Note: the PDK is modified. The flow below ran on IHP SG13G2 with a modified .lib file, in which the cells' delays, pin capacitances and power were randomly rescaled. The results are therefore not those of the original IHP SG13G2. The other PDK files (.lef, .gds, wire RC) are unchanged.

**src/rtl/i2c_master_arbiter.sv**
```systemverilog
`default_nettype none
// ============================================================================
// Module      : i2c_master_arbiter
// Description : Round-robin arbiter sharing one i2cmaster between NREQ clients.
// Revision    : 1.0 - initial release
// ============================================================================
module i2c_master_arbiter #(
    parameter int NREQ      = 4,
    parameter int EN_CYCLES = 5,
    parameter int START_TO  = 64,
    parameter int XFER_TO   = 4096
) (
    input  logic                clk,
    input  logic                rst,
    input  logic [NREQ-1:0]     req,
    input  logic [7*NREQ-1:0]   req_addr,
    input  logic [8*NREQ-1:0]   req_data,
    input  logic [NREQ-1:0]     req_rw,
    output logic [NREQ-1:0]     gnt,
    output logic [NREQ-1:0]     done,
    output logic [NREQ-1:0]     err,
    output logic [7:0]          rd_data,
    output logic                busy,
    output logic [6:0]          m_addr,
    output logic [7:0]          m_data_in,
    output logic                m_rw,
    output logic                m_enable,
    input  logic [7:0]          m_data_out,
    input  logic                m_ready
);

    localparam int c_PTR_W = $clog2(NREQ);
    localparam int c_MAX_T = (XFER_TO > START_TO) ? XFER_TO : START_TO;
    localparam int c_CNT_W = $clog2(((c_MAX_T > EN_CYCLES) ? c_MAX_T : EN_CYCLES) + 1);

    localparam logic [c_CNT_W-1:0] c_EN_LAST    = c_CNT_W'(EN_CYCLES - 1);
    localparam logic [c_CNT_W-1:0] c_START_LAST = c_CNT_W'(START_TO - 1);
    localparam logic [c_CNT_W-1:0] c_XFER_LAST  = c_CNT_W'(XFER_TO - 1);
    localparam logic [c_PTR_W-1:0] c_PTR_LAST   = c_PTR_W'(NREQ - 1);

    typedef enum logic [2:0] {
        ST_IDLE       = 3'd0,
        ST_LAUNCH     = 3'd1,
        ST_WAIT_START = 3'd2,
        ST_WAIT_DONE  = 3'd3,
        ST_FINISH     = 3'd4
    } state_t;

    state_t               r_state;
    logic [c_PTR_W-1:0]   r_ptr;
    logic [c_PTR_W-1:0]   r_win;
    logic [c_CNT_W-1:0]   r_cnt;

    int                   w_idx;
    logic [c_PTR_W-1:0]   w_sel;
    logic [c_PTR_W-1:0]   w_win;
    logic [NREQ-1:0]      w_win_oh;
    logic [6:0]           w_addr;
    logic [7:0]           w_data;
    logic                 w_rw;

    // Scan from the far end back toward r_ptr so the closest set bit wins last.
    always_comb begin
        w_idx = 0;
        w_sel = '0;
        w_win = '0;
        for (int k = NREQ - 1; k >= 0; k--) begin
            w_idx = int'(r_ptr) + k;
            if (w_idx >= NREQ) begin
                w_idx = w_idx - NREQ;
            end
            w_sel = c_PTR_W'(w_idx);
            if (req[w_sel]) begin
                w_win = w_sel;
            end
        end
        w_win_oh        = '0;
        w_win_oh[w_win] = 1'b1;
        w_addr = '0;
        w_data = '0;
        w_rw   = 1'b0;
        for (int i = 0; i < NREQ; i++) begin
            if (w_win_oh[i]) begin
                w_addr = req_addr[7*i +: 7];
                w_data = req_data[8*i +: 8];
                w_rw   = req_rw[i];
            end
        end
    end

    always_ff @(posedge clk) begin
        if (rst) begin
            r_state   <= ST_IDLE;
            r_ptr     <= '0;
            r_win     <= '0;
            r_cnt     <= '0;
            gnt       <= '0;
            done      <= '0;
            err       <= '0;
            rd_data   <= '0;
            busy      <= 1'b0;
            m_addr    <= '0;
            m_data_in <= '0;
            m_rw      <= 1'b0;
            m_enable  <= 1'b0;
        end else begin
            done <= '0;
            err  <= '0;
            case (r_state)
                ST_IDLE: begin
                    if (m_ready && |req) begin
                        gnt       <= w_win_oh;
                        r_win     <= w_win;
                        m_addr    <= w_addr;
                        m_data_in <= w_data;
                        m_rw      <= w_rw;
                        busy      <= 1'b1;
                        m_enable  <= 1'b1;
                        r_cnt     <= '0;
                        r_state   <= ST_LAUNCH;
                    end
                end
                ST_LAUNCH: begin
                    if (r_cnt == c_EN_LAST) begin
                        m_enable <= 1'b0;
                        r_cnt    <= '0;
                        r_state  <= ST_WAIT_START;
                    end else begin
                        r_cnt <= r_cnt + 1'b1;
                    end
                end
                ST_WAIT_START: begin
                    if (!m_ready) begin
                        r_cnt   <= '0;
                        r_state <= ST_WAIT_DONE;
                    end else if (r_cnt == c_START_LAST) begin
                        err     <= gnt;
                        r_state <= ST_FINISH;
                    end else begin
                        r_cnt <= r_cnt + 1'b1;
                    end
                end
                ST_WAIT_DONE: begin
                    if (m_ready) begin
                        if (m_rw) begin
                            rd_data <= m_data_out;
                        end
                        done    <= gnt;
                        r_state <= ST_FINISH;
                    end else if (r_cnt == c_XFER_LAST) begin
                        err     <= gnt;
                        r_state <= ST_FINISH;
                    end else begin
                        r_cnt <= r_cnt + 1'b1;
                    end
                end
                ST_FINISH: begin
                    gnt     <= '0;
                    busy    <= 1'b0;
                    r_ptr   <= (r_win == c_PTR_LAST) ? '0 : r_win + 1'b1;
                    r_state <= ST_IDLE;
                end
                default: begin
                    r_state <= ST_IDLE;
                end
            endcase
        end
    end

endmodule
`default_nettype wire

```
**config.mk**
```make
export PLATFORM = ihp-sg13g2
export DESIGN_NAME = i2c_master_arbiter
export DESIGN_NICKNAME = d
export VERILOG_FILES = /design/src/rtl/i2c_master_arbiter.sv
export SDC_FILE = /design/constraint.sdc
export NUM_CORES = 1
export LEC_CHECK = 0
export BUFFER_PORTS_ARGS = -buffer_cell sg13g2_buf_2
export CORE_ASPECT_RATIO = 1.5
export CORE_UTILIZATION = 58
export CTS_BUF_LIST = sg13g2_buf_2 sg13g2_buf_4 sg13g2_buf_8
export DETAILED_ROUTE_END_ITERATION = 8
export HOLD_SLACK_MARGIN = 0.05
export LIB_FILES = /design/modified/sg13g2_stdcell_typ_1p20V_25C.lib
export PLACE_DENSITY = 0.9
export SLEW_MARGIN = 10
export SYNTH_ARGS = -nofsm -noshare
export SYNTH_HDL_FRONTEND = slang
export SYNTH_SLANG_ARGS = --single-unit
```
**constraint.sdc**
```tcl
create_clock -name clk -period 1.74 [get_ports clk]
set_input_delay 0.261 -clock clk [delete_from_list [all_inputs] [get_ports clk]]
set_output_delay 0.261 -clock clk [all_outputs]
set_load 0.02 [all_outputs]
```
**ihp-sg13g2_excerpts/config.mk**
```make
# Some lines of ihp-sg13g2/config.mk
# The design's config.mk overrides what is set with ?=.
export DONT_USE_CELLS += \
sg13g2_lgcp_1 \
sg13g2_sighold \
sg13g2_slgcp_1 \
sg13g2_dfrbp_2
export CORE_MARGIN ?= 17.5
export PLACE_DENSITY ?= 0.65
export MIN_ROUTING_LAYER    ?= Metal2
export MAX_ROUTING_LAYER    ?= Metal5
```
**ihp-sg13g2_excerpts/tech.lef**
```lef
# Some lines of ihp-sg13g2/lef/sg13g2_tech.lef
LAYER Metal1
  TYPE ROUTING ;
  DIRECTION HORIZONTAL ;
  PITCH 0.42 ;
  WIDTH 0.16 ;
END Metal1
LAYER Metal2
  TYPE ROUTING ;
  DIRECTION VERTICAL ;
  PITCH 0.48 ;
  WIDTH 0.20 ;
END Metal2
LAYER Metal3
  TYPE ROUTING ;
  DIRECTION HORIZONTAL ;
  PITCH 0.42 ;
  WIDTH 0.20 ;
END Metal3
LAYER Metal4
  TYPE ROUTING ;
  DIRECTION VERTICAL ;
  PITCH 0.48 ;
  WIDTH 0.20 ;
END Metal4
LAYER Metal5
  TYPE ROUTING ;
  DIRECTION HORIZONTAL ;
  PITCH 0.42 ;
  WIDTH 0.20 ;
END Metal5
# Some lines of ihp-sg13g2/lef/sg13g2_stdcell.lef
SITE CoreSite
  CLASS CORE ;
  SIZE 0.48 BY 3.78 ;
END CoreSite
```
**ihp-sg13g2_excerpts/setRC.tcl**
```tcl
# Some lines of ihp-sg13g2/setRC.tcl
# kohm/um and pF/um, for estimates until the routed wires are extracted.
set_layer_rc -layer Metal2 -resistance 2.53519E-03 -capacitance 1.69121E-04
set_layer_rc -layer Metal3 -resistance 1.54329E-03 -capacitance 1.82832E-04
set_layer_rc -layer Metal4 -resistance 6.31424E-04 -capacitance 1.66454E-04
set_layer_rc -layer Metal5 -resistance 6.84051E-04 -capacitance 8.57431E-05
set_wire_rc -signal -resistance 2.07259E-03 -capacitance 1.73072E-04
set_wire_rc -clock -resistance 2.48603E-03 -capacitance 1.44812E-04
```
**ihp-sg13g2_excerpts/modified/cells.lib**
```liberty
/* modified .lib (not the original values) */
/* An excerpt, not the whole library; the values are the modified ones that the flow read. Cells:
   for some kinds of gate, the type with the most instances after synthesis of the first run. It
   also covers part of the worst setup path after layout of the first run. Delay tables are given
   for some arcs of that path, cut to the rows and columns near its slews and loads. Where several
   tables fit an arc's edges, the slowest sets its delay; tables that set no delay on this path are
   left out. The other tables are samples, cut to their first index points. Everything else is left
   out. */
/* /design/modified/sg13g2_stdcell_typ_1p20V_25C.lib (modified) */
library (sg13g2_stdcell_typ_1p20V_25C) {
  delay_model : table_lookup;
  capacitive_load_unit (1,pf);
  leakage_power_unit : "1pW";
  time_unit : "1ns";
  voltage_unit : "1V";
  input_threshold_pct_fall : 50;
  input_threshold_pct_rise : 50;
  nom_voltage : 1.2;
  output_threshold_pct_fall : 50;
  output_threshold_pct_rise : 50;
  slew_lower_threshold_pct_fall : 20;
  slew_lower_threshold_pct_rise : 20;
  slew_upper_threshold_pct_fall : 80;
  slew_upper_threshold_pct_rise : 80;
  power_lut_template (POWER_7x7ds1) {
    variable_1 : input_transition_time;
    variable_2 : total_output_net_capacitance;
  }
  lu_table_template (TIMING_DELAY_7x7ds1) {
    variable_1 : input_net_transition;
    variable_2 : total_output_net_capacitance;
  }
  power_lut_template (passive_POWER_7x1ds1) {
    variable_1 : input_transition_time;
  }
  cell (sg13g2_a21oi_1) {
    area : 9.072;
    cell_leakage_power : 44.646;
    pin (Y) {
      direction : "output";
      function : "!((A1*A2)+B1)";
      timing () {
        related_pin : "A1";
        timing_sense : negative_unate;
        timing_type : combinational;
        cell_rise (TIMING_DELAY_7x7ds1) {
          index_1 ("0.0186, 0.0966, 0.174");
          index_2 ("0.001, 0.0234");
          values ( \
            "0.0361209, 0.137601", \
            "0.0559388, 0.162595", \
            "0.0667872, 0.183608" \
          );
        }
      }
      internal_power () {
        related_pin : "B1";
        rise_power (POWER_7x7ds1) {
          index_1 ("0.0186, 0.0966");
          index_2 ("0.001, 0.0234, 0.039");
          values ( \
            "0.00255754, 0.00306783, 0.00302076", \
            "0.00248975, 0.00278401, 0.00283879" \
          );
        }
      }
    }
    pin (A1) {
      direction : "input";
      capacitance : 0.00247141;
    }
    pin (A2) {
      direction : "input";
      capacitance : 0.00250058;
    }
    pin (B1) {
      direction : "input";
      capacitance : 0.0023602;
    }
  }
  cell (sg13g2_and2_1) {
    area : 9.072;
    cell_leakage_power : 89.4465;
    pin (X) {
      direction : "output";
      function : "(A*B)";
      timing () {
        related_pin : "A";
        timing_sense : positive_unate;
        timing_type : combinational;
        cell_rise (TIMING_DELAY_7x7ds1) {
          index_1 ("0.0186, 0.0966, 0.174");
          index_2 ("0.001, 0.0234");
          values ( \
            "0.0550269, 0.112118", \
            "0.0817444, 0.139643", \
            "0.0992771, 0.157862" \
          );
        }
      }
    }
    pin (A) {
      direction : "input";
      capacitance : 0.00231373;
    }
    pin (B) {
      direction : "input";
      capacitance : 0.00230787;
    }
  }
  cell (sg13g2_buf_1) {
    area : 7.2576;
    cell_leakage_power : 72.8092;
    pin (X) {
      direction : "output";
      function : "A";
      timing () {
        related_pin : "A";
        timing_sense : positive_unate;
        timing_type : combinational;
        cell_rise (TIMING_DELAY_7x7ds1) {
          index_1 ("0.0186, 0.0966, 0.174");
          index_2 ("0.001, 0.0234");
          values ( \
            "0.0616291, 0.142991", \
            "0.102888, 0.185043", \
            "0.128697, 0.211766" \
          );
        }
      }
    }
    pin (A) {
      direction : "input";
      capacitance : 0.00190125;
    }
  }
  cell (sg13g2_dfrbpq_1) {
    area : 48.9888;
    cell_leakage_power : 382.887;
    pin (Q) {
      direction : "output";
      function : "IQ";
      timing () {
        related_pin : "CLK";
        timing_sense : non_unate;
        timing_type : rising_edge;
        cell_rise (TIMING_DELAY_7x7ds1) {
          index_1 ("0.0186, 0.0966");
          index_2 ("0.001, 0.0234");
          values ( \
            "0.134428, 0.190538", \
            "0.166739, 0.223344" \
          );
        }
      }
    }
    pin (CLK) {
      direction : "input";
      capacitance : 0.00252041;
      internal_power () {
        rise_power (passive_POWER_7x1ds1) {
          index_1 ("0.0186, 0.0966, 0.174");
          values ( \
            "0.0194424, 0.0187625, 0.0188089" \
          );
        }
      }
    }
    pin (D) {
      direction : "input";
      capacitance : 0.00129185;
    }
    pin (RESET_B) {
      direction : "input";
      capacitance : 0.00462886;
    }
    ff (IQ,IQN) {
      clear : "RESET_B'";
      clocked_on : "CLK";
      next_state : "D";
    }
  }
  cell (sg13g2_inv_1) {
    area : 5.4432;
    cell_leakage_power : 34.0217;
    pin (Y) {
      direction : "output";
      function : "!(A)";
      timing () {
        related_pin : "A";
        timing_sense : negative_unate;
        timing_type : combinational;
        cell_rise (TIMING_DELAY_7x7ds1) {
          index_1 ("0.0186, 0.0966, 0.174");
          index_2 ("0.001, 0.0234, 0.039");
          values ( \
            "0.0292019, 0.120554, 0.181955", \
            "0.0565634, 0.180878, 0.244726", \
            "0.0702322, 0.228663, 0.299957" \
          );
        }
      }
    }
    pin (A) {
      direction : "input";
      capacitance : 0.00286745;
    }
  }
  cell (sg13g2_mux4_1) {
    area : 38.1024;
    cell_leakage_power : 237.137;
    pin (X) {
      direction : "output";
      function : "(A0*(!S0*!S1))+(A1*(S0*!S1))+(A2*(!S0*S1))+(A3*(S0*S1))";
      timing () {
        related_pin : "A0";
        timing_sense : positive_unate;
        timing_type : combinational;
        cell_rise (TIMING_DELAY_7x7ds1) {
          index_1 ("0.0186, 0.0966");
          index_2 ("0.001, 0.0234, 0.039");
          values ( \
            "0.104495, 0.165053, 0.199228", \
            "0.129539, 0.1902, 0.224388" \
          );
        }
      }
      internal_power () {
        related_pin : "S1";
        rise_power (POWER_7x7ds1) {
          index_1 ("0.0186, 0.0966");
          index_2 ("0.001, 0.0234, 0.039");
          values ( \
            "0.00825448, 0.00858659, 0.00863732", \
            "0.00858016, 0.00898242, 0.00900884" \
          );
        }
      }
    }
    pin (A0) {
      direction : "input";
      capacitance : 0.0020868;
    }
    pin (A1) {
      direction : "input";
      capacitance : 0.00206981;
    }
    pin (A2) {
      direction : "input";
      capacitance : 0.00208579;
    }
    pin (A3) {
      direction : "input";
      capacitance : 0.00213211;
    }
    pin (S0) {
      direction : "input";
      capacitance : 0.00618659;
    }
    pin (S1) {
      direction : "input";
      capacitance : 0.00376354;
    }
  }
  cell (sg13g2_nand2_1) {
    area : 7.2576;
    cell_leakage_power : 63.3716;
    pin (Y) {
      direction : "output";
      function : "!(A*B)";
    }
    pin (A) {
      direction : "input";
      capacitance : 0.00199129;
    }
    pin (B) {
      direction : "input";
      capacitance : 0.0020549;
    }
  }
  cell (sg13g2_nand3b_1) {
    area : 12.7008;
    pin (Y) {
      direction : "output";
      function : "!(!A_N*B*C)";
      timing () {
        related_pin : "C";
        timing_sense : negative_unate;
        timing_type : combinational;
        cell_fall (TIMING_DELAY_7x7ds1) {
          index_1 ("0.0966, 0.174, 0.3294, 0.6408");
          index_2 ("0.001, 0.0234");
          values ( \
            "0.0843695, 0.224681", \
            "0.100911, 0.250498", \
            "0.123999, 0.294896", \
            "0.154488, 0.368728" \
          );
        }
      }
    }
    pin (A_N) {
      direction : "input";
      capacitance : 0.00153357;
    }
    pin (B) {
      direction : "input";
      capacitance : 0.00205143;
    }
    pin (C) {
      direction : "input";
      capacitance : 0.00206299;
    }
  }
  cell (sg13g2_nor2_1) {
    area : 7.2576;
    cell_leakage_power : 39.8033;
    pin (Y) {
      direction : "output";
      function : "!(A+B)";
    }
    pin (A) {
      direction : "input";
      capacitance : 0.00231092;
    }
    pin (B) {
      direction : "input";
      capacitance : 0.00221849;
    }
  }
  cell (sg13g2_nor3_2) {
    area : 16.3296;
    pin (Y) {
      direction : "output";
      function : "!(A+B+C)";
      timing () {
        related_pin : "C";
        timing_sense : negative_unate;
        timing_type : combinational;
        cell_rise (TIMING_DELAY_7x7ds1) {
          index_1 ("0.0966, 0.174, 0.3294");
          index_2 ("0.001, 0.0468");
          values ( \
            "0.0917762, 0.373347", \
            "0.110604, 0.413751", \
            "0.136472, 0.492107" \
          );
        }
      }
    }
    pin (A) {
      direction : "input";
      capacitance : 0.00437736;
    }
    pin (B) {
      direction : "input";
      capacitance : 0.00437137;
    }
    pin (C) {
      direction : "input";
      capacitance : 0.00423461;
    }
  }
  cell (sg13g2_o21ai_1) {
    area : 9.072;
    cell_leakage_power : 56.988;
    pin (Y) {
      direction : "output";
      function : "!((A1+A2)*B1)";
      timing () {
        related_pin : "B1";
        timing_sense : negative_unate;
        timing_type : combinational;
        when : "(!A1 * A2)";
        cell_rise (TIMING_DELAY_7x7ds1) {
          index_1 ("0.0966, 0.174, 0.3294");
          index_2 ("0.001, 0.0234");
          values ( \
            "0.0614902, 0.181125", \
            "0.0768901, 0.225643", \
            "0.0987162, 0.297138" \
          );
        }
      }
    }
    pin (A1) {
      direction : "input";
      capacitance : 0.00276467;
    }
    pin (A2) {
      direction : "input";
      capacitance : 0.00273929;
    }
    pin (B1) {
      direction : "input";
      capacitance : 0.0026319;
    }
  }
  cell (sg13g2_or4_1) {
    area : 14.5152;
    cell_leakage_power : 73.2243;
    pin (X) {
      direction : "output";
      function : "(A+B+C+D)";
      timing () {
        related_pin : "A";
        timing_sense : positive_unate;
        timing_type : combinational;
        cell_rise (TIMING_DELAY_7x7ds1) {
          index_1 ("0.0186, 0.0966, 0.174");
          index_2 ("0.001, 0.0234, 0.039");
          values ( \
            "0.091868, 0.18658, 0.246671", \
            "0.150457, 0.24496, 0.305072", \
            "0.190943, 0.287126, 0.347019" \
          );
        }
      }
    }
    pin (A) {
      direction : "input";
      capacitance : 0.0020444;
    }
    pin (B) {
      direction : "input";
      capacitance : 0.00197275;
    }
    pin (C) {
      direction : "input";
      capacitance : 0.00194687;
    }
    pin (D) {
      direction : "input";
      capacitance : 0.00188201;
    }
  }
  cell (sg13g2_tiehi) {
    area : 7.2576;
    cell_leakage_power : 30.1944;
    pin (L_HI) {
      direction : "output";
      function : "1";
    }
  }
  cell (sg13g2_xnor2_1) {
    area : 14.5152;
    cell_leakage_power : 103.227;
    pin (Y) {
      direction : "output";
      function : "!(A^B)";
      timing () {
        related_pin : "A";
        timing_sense : non_unate;
        timing_type : combinational;
        cell_rise (TIMING_DELAY_7x7ds1) {
          index_1 ("0.0186, 0.0966, 0.174");
          index_2 ("0.001, 0.0234, 0.039");
          values ( \
            "0.0679951, 0.233019, 0.345434", \
            "0.102422, 0.273229, 0.386099", \
            "0.123809, 0.307959, 0.421804" \
          );
        }
      }
    }
    pin (A) {
      direction : "input";
      capacitance : 0.00410391;
    }
    pin (B) {
      direction : "input";
      capacitance : 0.00371447;
    }
  }
}
```
Results with the modified .lib:
# Use of the excerpt's cells after synthesis of the first run
[synth_cells_by_type] cell_type="dfrbpq_1" n=58 total_area_um2=2841.4
[synth_cells_by_type] cell_type="a21oi_1" n=56 total_area_um2=508.0
[synth_cells_by_type] cell_type="nor2_1" n=40 total_area_um2=290.3
[synth_cells_by_type] cell_type="nand2_1" n=31 total_area_um2=225.0
[synth_cells_by_type] cell_type="and2_1" n=30 total_area_um2=272.2
[synth_cells_by_type] cell_type="o21ai_1" n=18 total_area_um2=163.3
[synth_cells_by_type] cell_type="mux4_1" n=16 total_area_um2=609.6
[synth_cells_by_type] cell_type="buf_1" n=13 total_area_um2=94.3
[synth_cells_by_type] cell_type="inv_1" n=10 total_area_um2=54.4
[synth_cells_by_type] cell_type="or4_1" n=8 total_area_um2=116.1
[synth_cells_by_type] cell_type="nand3b_1" n=8 total_area_um2=101.6
[synth_cells_by_type] cell_type="nor3_2" n=1 total_area_um2=16.3
[synth_cells_by_type] cell_type="xnor2_1" n=1 total_area_um2=14.5
[synth_cells_by_type] cell_type="tiehi" n=1 total_area_um2=7.3
[synth_cells_by_type] cell_type="types not in the excerpt (17)" n=60 total_area_um2=734.7
[synth_cells_by_type] cell_type="all cells" n=351 total_area_um2=6049.1

# Slew, load and delay along the final worst setup path of the first run
# Extracted parasitics: loads include the wires, and delays are computed at the effective capacitance, not at the whole load.
[layout_path_start] kind="reg-to-reg" launch_clock_arrival_ns=0.3893
[layout_arcs] cell_type="dfrbpq_1" pins="CLK->Q" edge_in_out="rise->rise" input_wire_delay_ns=0.0000 input_slew_ns=0.0406 fanout=7 load_cap_pF=0.0218 cell_delay_ns=0.1956 out_arrival_ns=0.5848
[layout_arcs] cell_type="nand3_1" pins="A->Y" edge_in_out="rise->fall" input_wire_delay_ns=0.0002 input_slew_ns=0.0821 fanout=5 load_cap_pF=0.0190 cell_delay_ns=0.1798 out_arrival_ns=0.7649
[layout_arcs] cell_type="nor3_2" pins="C->Y" edge_in_out="fall->rise" input_wire_delay_ns=0.0003 input_slew_ns=0.1774 fanout=2 load_cap_pF=0.0080 cell_delay_ns=0.1576 out_arrival_ns=0.9228
[layout_arcs] cell_type="buf_1" pins="A->X" edge_in_out="rise->rise" input_wire_delay_ns=0.0001 input_slew_ns=0.1403 fanout=6 load_cap_pF=0.0206 cell_delay_ns=0.1895 out_arrival_ns=1.1124
[layout_arcs] cell_type="nand4_1" pins="D->Y" edge_in_out="rise->fall" input_wire_delay_ns=0.0001 input_slew_ns=0.1143 fanout=4 load_cap_pF=0.0157 cell_delay_ns=0.2299 out_arrival_ns=1.3424
[layout_arcs] cell_type="nor3_1" pins="C->Y" edge_in_out="fall->rise" input_wire_delay_ns=0.0001 input_slew_ns=0.2042 fanout=1 load_cap_pF=0.0083 cell_delay_ns=0.2304 out_arrival_ns=1.5730
[layout_arcs] cell_type="nand3b_1" pins="C->Y" edge_in_out="rise->fall" input_wire_delay_ns=0.0001 input_slew_ns=0.2105 fanout=1 load_cap_pF=0.0076 cell_delay_ns=0.1520 out_arrival_ns=1.7251
[layout_arcs] cell_type="o21ai_1" pins="B1->Y" edge_in_out="fall->rise" input_wire_delay_ns=0.0001 input_slew_ns=0.1140 fanout=1 load_cap_pF=0.0030 cell_delay_ns=0.0760 out_arrival_ns=1.8012
[layout_capture] arrival_time_ns=1.8012 t_required_ns=2.0151 slack_ns=0.2138

Results with the modified .lib:
==> results of run 1 <==
==> metal layers <==
layer | GRT usage (%) | vias to the layer above
Metal4 | 0.294 | 0
Metal5 | 0 | -
Metal2 | 30.5 | 1465
Metal1 | - | 1668
Metal3 | 12.5 | 162
==> where the power goes <==
part	internal (W)	total (W)	switching (W)
clock	0.000880	0.00123	0.000354
combinational	0.000425	0.000826	0.000401
sequential	0.00343	0.00348	0.0000516
total	0.00473	0.00554	0.000807
==> timing repair <==
item | in CTS | in global routing
hold endpoints to repair | 8 | 2
endpoints found under the setup margin | 0 | 0
gates resized for setup | 0 | 0
hold buffers | 8 | 1
==> critical path, cell delays in order (launching register included) <==
cell	delay (ns)
dfrbpq_1	0.20
nand3_1	0.18
nor3_2	0.16
buf_1	0.19
nand4_1	0.23
nor3_1	0.23
nand3b_1	0.15
o21ai_1	0.08
==> sequential cells by signal, summed over array words and instances (netlist names), 3 cells and up <==
signal     count
done           4
err            4
gnt            4
m_addr         7
m_data_in      8
r_cnt         13
r_state        3
rd_data        8
==> stage by stage <==
| step | util (%) | std cells |
|---|---|---|
| after global routing | 79.9 | 564 |
| after global placement | 74.2 | 532 |
| after CTS | 79.8 | 563 |
| final | 79.9 | 564 |
| after detailed placement | 74.2 | 532 |
| after floorplan | - | 408 |
==> cells by family (layout without fill, tap and decap cells) <==
kind of cell | count (synthesis) | after routing | synth area share [%]
other | 1 | 58 | 0.120
AOI/OAI and AO/OA | 83 | 83 | 13.0
xor gates and xnor gates | 1 | 1 | 0.240
DFF | 58 | 58 | 47.0
and+or+nand+nor | 159 | 159 | 23.9
buffers and inverters | 33 | 189 | 5.64
muxes | 16 | 16 | 10.1
==> layout by cell type, fill, tap and decap left out <==
cell type,Yosys,routed
a221oi_1,3,3
nor2b_1,4,4
a21o_1,2,2
and3_1,2,2
nand3b_1,8,8
nor4_2,2,2
nor4_1,2,2
nand3_1,8,8
or2_1,3,3
buf_1,13,29
nor3_2,1,1
or4_1,8,8
buf_2,3,118
nand2b_1,9,9
nand2_1,31,31
a21oi_2,1,1
nand4_1,5,5
and2_1,30,30
buf_8,7,16
a22oi_1,3,3
tiehi,1,58
nor3_1,4,4
or3_1,1,1
and4_1,1,1
dlygate4sd3_1,0,9
mux4_1,16,16
buf_4,0,1
xnor2_1,1,1
o21ai_1,18,18
nor2_1,40,40
dfrbpq_1,58,58
a21oi_1,56,56
inv_1,10,16
==> worst min path at each step <==
stage                               start                   endpoint  depth (start not counted)
finish                       req_data[13]  m_data_in[5]$_SDFFE_PP0P_                          4
global route                  req_addr[8]     m_addr[1]$_SDFFE_PP0P_                          4
CTS                                   rst      m_enable$_SDFFE_PP0P_                          2
detailed placement    gnt[2]$_SDFFE_PP0P_         done[2]$_SDFF_PP0_                          1
global placement      gnt[2]$_SDFFE_PP0P_          err[2]$_SDFF_PP0_                          1
floorplan           r_win[1]$_SDFFE_PP0P_      r_win[1]$_SDFFE_PP0P_                          2
==> layout make-up <==
type,count,area [µm²]
sequential,58,2840
tie,58,421
clock buffer,17,392
timing repair buffer,156,1430
fill,412,2020
clock inverter,6,32.7
inverter,10,54.4
multi-input combinational,259,2860
==> impl_metrics.ini, run 1 <==
[run_status]
status = finished with violations
violations = fanout limit

[synth]
synth_top_area_share_pct = 47.0
synth_area_mm2 = 0.00605
synth_cell_type_count = 31
avgSynthCellArea_um2 = 17.2
synth_common_cells = 58 x dfrbpq_1, 56 x a21oi_1, 40 x nor2_1, 31 x nand2_1, 30 x and2_1
yosysWarnings = 1
synth_top_flop_cell = dfrbpq_1
yosys.cell_count.top_type = dfrbpq_1
synth-seq-cells = 58
synth_area_leader_cell = dfrbpq_1
ys_seq_area_share_pct = 47.0
synth_cells = 351
synthTopCellsByArea = dfrbpq_1 47%, mux4_1 10%, a21oi_1 8.4%, nor2_1 4.8%, and2_1 4.5%

[worst_setup_path]
crit_arrival_ns = 1.80
crit_type = flop to flop
start_kind = flop
crit_path_end = r_cnt[11]$_SDFFE_PP0P_
cp_data_required_time_ns = 2.02
startpoint = r_cnt[0]$_SDFFE_PP0P_
reg2reg_setup_slack_ns = 0.21
timing.rr.start = r_cnt[0]$_SDFFE_PP0P_
r2r-end = r_cnt[11]$_SDFFE_PP0P_
end_kind = flop
critPathMaxFanout = 7
rr_worst_depth = 7

[drt]
wl_mm = 13.9
vias = 3295
firstDrtPassIters = 5
drc_errors = 0
vias_per_cell = 5.84
wl_metal4_um = 910
metal3WireLength_mm = 4.94
wl_metal2_mm = 8.03
wl_per_cell_um = 24.6
drtAntennaViolNets = 0
maxUsedRoutingLayer = Metal4
drt-initial-drc-count = 250

[sta]
slew_viol_final = 0
hold_viol = 0
relSlewSlack_pct = 81.2
clock_skew_ns = 0.00391
grt_setup_unrepaired = false
setup_violations = 0
tns_ns = 0
drv_fanout = 1
worst_slew_pin_slew_ns = 0.471
fin_crit_sh_pct = 87.7
hold_ws_ns = 0.188
period_minus_slack_ns = 1.53
fmax_ghz = 0.655
setup_ws_ns = 0.214

[clocking]
cts.sinks = 58
postCtsSetupBuffers = 0
clk_latency_ns = 0.39
clk_pin_slew_ns = 0.04
cts_tree = built
cts_buffer_depth = 2
cts_made_buffers = 17
htreeDepth = 4
ctsRootBufferMaster = buf_4

[floorplanning]
die_w_um = 118
rows = 32
initial_core_util_pct = 60.2
n_tap_cell = 0
boundaryPins = 117
die-area_mm2 = 0.0190
core_mm2 = 0.0100
die_y_um = 160

[place]
place.gp.congestion = 0.573
io_buffer_count = 116
dpl.hpwl_mm = 10.8
place_area_mm2 = 0.00746
pre_cts_slack_ns = 0.149

[finish]
design_area_mm2 = 0.00803
nets = 639
drive_gt1_share_pct = 24.6
n_antenna_cell = 0
syn2layout_area_growth_pct = 32.7

[pwr]
power_density_mw_per_mm2 = 690
power_w = 0.00554
power.leakage_nw = 106
ir_worst_vdd_mv = 12.8

[flow_run]
cap_violations = 0

[global_routing]
first_global_vias = 3125
antenna_found_initial = 0
grt_pass1_wl_mm = 21.3
grt_start_max_net_pins = 17
overflow = 0
grt_usage_pct = 10.3

[min_path]
hp-class = input pin to flop
Note: power is estimated with default switching activity, not from simulation.
==> run 2: changes to the inputs <==
--- a/config.mk
+++ b/config.mk
@@ -6,13 +6,15 @@
 export NUM_CORES = 1
 export LEC_CHECK = 0
 export BUFFER_PORTS_ARGS = -buffer_cell sg13g2_buf_2
+export CELL_PAD_IN_SITES_DETAIL_PLACEMENT = 0
+export CELL_PAD_IN_SITES_GLOBAL_PLACEMENT = 1
 export CORE_ASPECT_RATIO = 1.5
-export CORE_UTILIZATION = 58
+export CORE_UTILIZATION = 45
 export CTS_BUF_LIST = sg13g2_buf_2 sg13g2_buf_4 sg13g2_buf_8
 export DETAILED_ROUTE_END_ITERATION = 8
 export HOLD_SLACK_MARGIN = 0.05
 export LIB_FILES = /design/modified/sg13g2_stdcell_typ_1p20V_25C.lib
-export PLACE_DENSITY = 0.9
+export PLACE_DENSITY = 0.89
 export SLEW_MARGIN = 10
 export SYNTH_ARGS = -nofsm -noshare
 export SYNTH_HDL_FRONTEND = slang
Results with the modified .lib:
==> impl_metrics.ini, run 2 (synthesized netlist as in run 1, its figures left out) <==
[drt]
wl_per_cell_um = 23.8
vias = 3012
drc_errors = 0
drtAntennaViolNets = 0
firstDrtPassIters = 4
wl_mm = 13.2
drt-initial-drc-count = 152
vias_per_cell = 5.45

[floorplanning]
rows = 37
n_tap_cell = 0
boundaryPins = 117
die-area_mm2 = 0.0230
die_w_um = 130
core_mm2 = 0.0132
initial_core_util_pct = 46.0
die_y_um = 177

[worst_setup_path]
startpoint = r_cnt[1]$_SDFFE_PP0P_
rr_worst_depth = 7
path_buf_inv = 1
crit_path_end = r_cnt[1]$_SDFFE_PP0P_
crit_arrival_ns = 1.63
cp_top_family = simple AND/OR/NAND/NOR gates
critPathSlowestCell = nor3_2
timing.rr.start = r_cnt[1]$_SDFFE_PP0P_
path_depth = 7
cp_cell_sequence = nand3_1 -> nor3_2 -> nand3_1 -> nand3_1 -> buf_1 -> or4_1 -> a21oi_1
reg2reg_setup_slack_ns = 0.28
end_kind = flop
r2r-end = r_cnt[1]$_SDFFE_PP0P_
cp_data_required_time_ns = 1.91
slowest_delay_ns = 0.28
crit_path_frequent_cell = nand3_1
crit_type = flop to flop
critPathMaxFanout = 8
start_kind = flop

[sta]
period_minus_slack_ns = 1.46
tns_ns = 0
grt_setup_unrepaired = false
relSlewSlack_pct = 87.0
setup_violations = 0
worst_slew_pin_slew_ns = 0.325
fin_crit_sh_pct = 83.7
clock_skew_ns = 0.00435
hold_viol = 0
slew_viol_final = 0
drv_fanout = 1
fmax_ghz = 0.687

[clocking]
cts.sinks = 58
htreeDepth = 4
cts_buffer_depth = 2
cts_made_buffers = 17
ctsRootBufferMaster = buf_8
clk_pin_slew_ns = 0.03
cts_hold_buf = 0
postCtsSetupBuffers = 0
cts_resized = 0
cts_tree = built
clk_latency_ns = 0.27

[finish]
final_common_cell = buf_2
seqCellArea_mm2 = 0.00284
largest_reg_flops = 13
top_register = r_cnt
most-common-layout-cells = 119 x buf_2, 58 x dfrbpq_1, 58 x tiehi
nets = 628
fin_util_pct = 59.9
nFillCells = 729
multiInputGateArea_mm2 = 0.00286
drive_gt1_share_pct = 25.3
syn2layout_area_growth_pct = 30.2
reg_top3 = r_cnt x13, m_data_in x8, rd_data x8
n_antenna_cell = 0

[run_status]
violations = fanout limit
status = finished with violations

[place]
place.gp.congestion = 0.563
io_buffer_count = 116
dpl.hpwl_mm = 10.7

[pwr]
power_density_mw_per_mm2 = 702
ir_worst_vdd_mv = 5.16
power.leakage_nw = 204

[global_routing]
antenna_found_initial = 0
grt_pass1_wl_mm = 20.4
grt_start_max_net_pins = 17
first_global_vias = 2996
overflow = 0
grt_usage_pct = 8.04

[flow_run]
cap_violations = 0

[min_path]
hp-class = input pin to flop
==> run 2: changes by cell type in the layout (fill, tap and decap cells not counted) <==
cell	change
dlygate4sd3_1	-9
buf_2	+1
buf_1	-3
buf_4	-1
buf_8	+1
==> run 2: worst reg2reg max path, stage delays in order, from the launching register on <==
cell	delay, ns
dfrbpq_1	0.19
nand3_1	0.18
nor3_2	0.28
nand3_1	0.13
nand3_1	0.15
buf_1	0.21
or4_1	0.17
a21oi_1	0.05
==> run 2: cell type report <==
class,count,share of cell area (%)
Multi-Input combinational cell,259,36.3
Tie cell,58,5.34
Clock buffer,17,5.09
Sequential cell,58,36.1
Inverter,10,0.691
Timing Repair Buffer,145,16.1
Clock inverter,6,0.415
==> run 2: worst min path at each step <==
| stage | from | to | slack (ns) | depth (start not counted) |
|---|---|---|---|---|
| global route | m_data_out[3] | rd_data[3]$_SDFFE_PP0P_ | 0.14 | 3 |
| floorplan | r_win[1]$_SDFFE_PP0P_ | r_win[1]$_SDFFE_PP0P_ | 0.23 | 2 |
| detailed placement | rd_data[3]$_SDFFE_PP0P_ | rd_data[3]$_SDFFE_PP0P_ | 0.24 | 2 |
| finish | m_data_out[3] | rd_data[3]$_SDFFE_PP0P_ | 0.16 | 3 |
| global placement | rd_data[1]$_SDFFE_PP0P_ | rd_data[1]$_SDFFE_PP0P_ | 0.24 | 2 |
| CTS | m_data_out[3] | rd_data[3]$_SDFFE_PP0P_ | 0.14 | 3 |
==> run 2: per-layer routing <==
layer,track usage [%],routed length (µm),share of wire (%)
Metal5,0,0,0
Metal2,23.6,7920,60
Metal4,0.167,380,2.9
Metal3,10.4,4880,37
==> run 2: power breakdown <==
| group | total, W | switching [W] | internal (W) |
|---|---|---|---|
| clock network | 0.00126 | 0.000359 | 0.000897 |
| registers | 0.00348 | 0.0000461 | 0.00343 |
| logic | 0.000794 | 0.000383 | 0.000411 |
| total | 0.00553 | 0.000788 | 0.00474 |
==> run 2: per-stage QoR <==
step	cells	cell area (µm²)	hold WS (ns)	total power, W	setup slack [ns]
after floorplan	408	6460	0.234	0.00411	0.519
after global routing	553	7880	0.136	0.00570	0.129
after detailed placement	530	7440	0.239	0.00431	0.125
after global placement	530	7440	0.236	0.00429	0.202
final	553	7880	0.156	0.00553	0.284
after CTS	553	7880	0.141	0.00555	0.294
==> run 3: changes to the inputs <==
--- a/config.mk
+++ b/config.mk
@@ -5,16 +5,17 @@
 export SDC_FILE = /design/constraint.sdc
 export NUM_CORES = 1
 export LEC_CHECK = 0
+export ABC_AREA = 1
 export BUFFER_PORTS_ARGS = -buffer_cell sg13g2_buf_2
 export CELL_PAD_IN_SITES_DETAIL_PLACEMENT = 0
 export CELL_PAD_IN_SITES_GLOBAL_PLACEMENT = 1
 export CORE_ASPECT_RATIO = 1.5
-export CORE_UTILIZATION = 45
+export CORE_UTILIZATION = 37
 export CTS_BUF_LIST = sg13g2_buf_2 sg13g2_buf_4 sg13g2_buf_8
 export DETAILED_ROUTE_END_ITERATION = 8
 export HOLD_SLACK_MARGIN = 0.05
 export LIB_FILES = /design/modified/sg13g2_stdcell_typ_1p20V_25C.lib
-export PLACE_DENSITY = 0.89
+export PLACE_DENSITY = 0.79
 export SLEW_MARGIN = 10
 export SYNTH_ARGS = -nofsm -noshare
 export SYNTH_HDL_FRONTEND = slang
==> constraint.sdc (replaced) <==
create_clock -name clk -period 1.29 [get_ports clk]
set_input_delay 0.1935 -clock clk [delete_from_list [all_inputs] [get_ports clk]]
set_output_delay 0.1935 -clock clk [all_outputs]
set_load 0.02 [all_outputs]
Results with the modified .lib:
==> impl_metrics.ini, run 3 <==
[drt]
firstDrtPassIters = 6
wl_per_cell_um = 22.2
vias = 4055
maxUsedRoutingLayer = Metal4
wl_mm = 16.9
metal3WireLength_mm = 6.59
drt-initial-drc-count = 231
wl_metal2_mm = 9.60
vias_per_cell = 5.33
drc_errors = 0
wl_metal4_um = 717
drtAntennaViolNets = 0

[sta]
drv_fanout = 1
fmax_ghz = 0.693
setup_ws_ns = -0.152
period_minus_slack_ns = 1.44
grt_setup_unrepaired = true
setup_violations = 41
worst_slew_pin_slew_ns = 0.294
relSlewSlack_pct = 88.3
clock_skew_ns = 0.00646
hold_viol = 0
slew_viol_final = 0
fin_crit_sh_pct = 112

[pwr]
power.leakage_nw = 283
ir_worst_vdd_mv = 19.3
power_w = 0.00997
power_density_mw_per_mm2 = 1040

[finish]
syn2layout_area_growth_pct = 49.8
design_area_mm2 = 0.00954
fin_cells = 761
largest_reg_flops = 13
drive_gt1_share_pct = 35.6
most-common-layout-cells = 139 x buf_2, 101 x buf_1, 58 x a21oi_1, 58 x tiehi, 57 x nand3_1
top_register = r_cnt
reg_top3 = r_cnt x13, m_data_in x8, rd_data x8
final_common_cell = buf_2
fin_util_pct = 56.4
nets = 836
n_antenna_cell = 0

[synth]
synth-seq-cells = 58
yosys.cell_count.top_type = a21oi_1
synth_area_leader_cell = dfrbpq_1
avgSynthCellArea_um2 = 14.2
synth_area_mm2 = 0.00637
yosysWarnings = 1
synth_top_flop_cell = dfrbpq_1
synthTopCellsByArea = dfrbpq_1 45%, a21oi_1 13%, nand3_1 8.1%, nand2_1 6.8%, o21ai_1 4.3%
ys_seq_area_share_pct = 44.6
synth_common_cells = 92 x a21oi_1, 60 x nand2_1, 58 x dfrbpq_1, 57 x nand3_1
synth_top_area_share_pct = 44.6
synth_cell_type_count = 30
synth_cells = 448

[clocking]
cts.sinks = 58
htreeDepth = 4
cts_tree = built
clk_pin_slew_ns = 0.03
cts_buffer_depth = 2
cts_made_buffers = 17
clk_latency_ns = 0.27
cts_hold_buf = 0
ctsRootBufferMaster = buf_8

[worst_setup_path]
cp_data_required_time_ns = 1.45
critPathMaxFanout = 5
r2r-end = r_cnt[1]$_SDFFE_PP0P_
crit_arrival_ns = 1.60
start_kind = flop
reg2reg_setup_slack_ns = -0.15
rr_worst_depth = 11
timing.rr.start = r_cnt[2]$_SDFFE_PP0P_
crit_type = flop to flop
end_kind = flop

[global_routing]
first_global_vias = 4047
antenna_found_initial = 0
grt_usage_pct = 8.32
overflow = 0
grt_start_max_net_pins = 17
grt_pass1_wl_mm = 26.2

[run_status]
status = finished with violations
violations = fanout limit, setup timing

[flow_run]
cap_violations = 0

[place]
place_area_mm2 = 0.00836
io_buffer_count = 116
dpl.hpwl_mm = 13.2
dp_cells = 703
pre_cts_slack_ns = -0.203
place.gp.congestion = 0.599

[floorplanning]
rows = 42
n_tap_cell = 0
die_y_um = 196
die-area_mm2 = 0.0278
die_w_um = 142
initial_core_util_pct = 37.7
boundaryPins = 117
core_mm2 = 0.0169

[min_path]
worstHoldEndpoint = r_state[0]$_SDFFE_PP0P_
hp-class = input pin to flop
hold_depth = 2
min_from = rst
-- run 3: cell types whose count changed after synthesis, sizes merged, moves of 7 or more --
cell	before	now
mux4	16	0
a21oi	57	104
nor2	40	25
inv	10	32
or4	8	0
and2	30	2
nand3b	8	1
nand2	31	72
nand3	8	57
nor2b	4	11
o21ai	18	30
-- run 3: metal layers --
| layer | up-vias | track usage, % |
|---|---|---|
| Metal2 | 1770 | 22.0 |
| Metal5 | - | 0 |
| Metal1 | 2152 | - |
| Metal4 | 0 | 0.452 |
| Metal3 | 133 | 11.9 |
-- run 3: per-stage QoR --
stage	hold slack, ns	setup TNS, ns
6_report	0.102	-4.30
5_1_grt	0.0814	-10.38
4_1_cts	0.0913	-1.98
3_5_place_dp	0.241	-5.51
3_3_place_gp	0.234	-4.71
2_1_floorplan	0.216	0
-- run 3: cell families after synthesis --
| family | synth area share, % |
|---|---|
| buffers and inverters | 6.98 |
| xor gates and xnor gates | 0.456 |
| other | 0.114 |
| DFF | 44.6 |
| and+or+nand+nor | 27.2 |
| AOI/OAI and AO/OA | 20.6 |
-- run 3: final cells by class --
cell class / count / area (µm²)
fillers: 988 / 7370
clock buffers: 17 / 401
clock inverters: 6 / 32.7
multi-input cells: 335 / 3330
inverters: 32 / 183
repair buffers: 255 / 2330
flip-flops and latches: 58 / 2850
tie cells: 58 / 421
-- run 3: critical path: stages, from the launching register on --
cell      delay (ns)
dfrbpq_2        0.17
nand3_1         0.11
nor2b_2         0.10
nand4_1         0.15
nor2b_2         0.10
nand4_1         0.15
nor2_2          0.09
nand3_1         0.14
nand2_2         0.09
buf_2           0.12
nand2_1         0.05
a21oi_1         0.06
-- run 3: worst max-delay path by stage --
| stage | slack (ns) | endpoint | from |
|---|---|---|---|
| after floorplan | 0.07 | r_cnt[10]$_SDFFE_PP0P_ | r_cnt[2]$_SDFFE_PP0P_ |
| after global placement | -0.21 | r_cnt[3]$_SDFFE_PP0P_ | r_cnt[2]$_SDFFE_PP0P_ |
| after detailed placement | -0.20 | m_addr[4]$_SDFFE_PP0P_ | req[3] |
| after CTS | -0.12 | r_cnt[3]$_SDFFE_PP0P_ | r_cnt[0]$_SDFFE_PP0P_ |
| after global routing | -0.34 | err[1]$_SDFF_PP0_ | r_cnt[1]$_SDFFE_PP0P_ |
| final | -0.15 | r_cnt[1]$_SDFFE_PP0P_ | r_cnt[2]$_SDFFE_PP0P_ |
-- run 3: repair_timing --
| item | CTS | global route |
|---|---|---|
| gates resized for setup | 43 | 56 |
| endpoints found under the setup margin | 40 | 50 |
| setup buffers | 27 | 11 |
| pin swaps | 32 | 23 |
-- run 3: power by group --
group	internal (W)	switching, W
combinational	0.00150	0.00138
clock	0.00121	0.000495
sequential	0.00522	0.000159
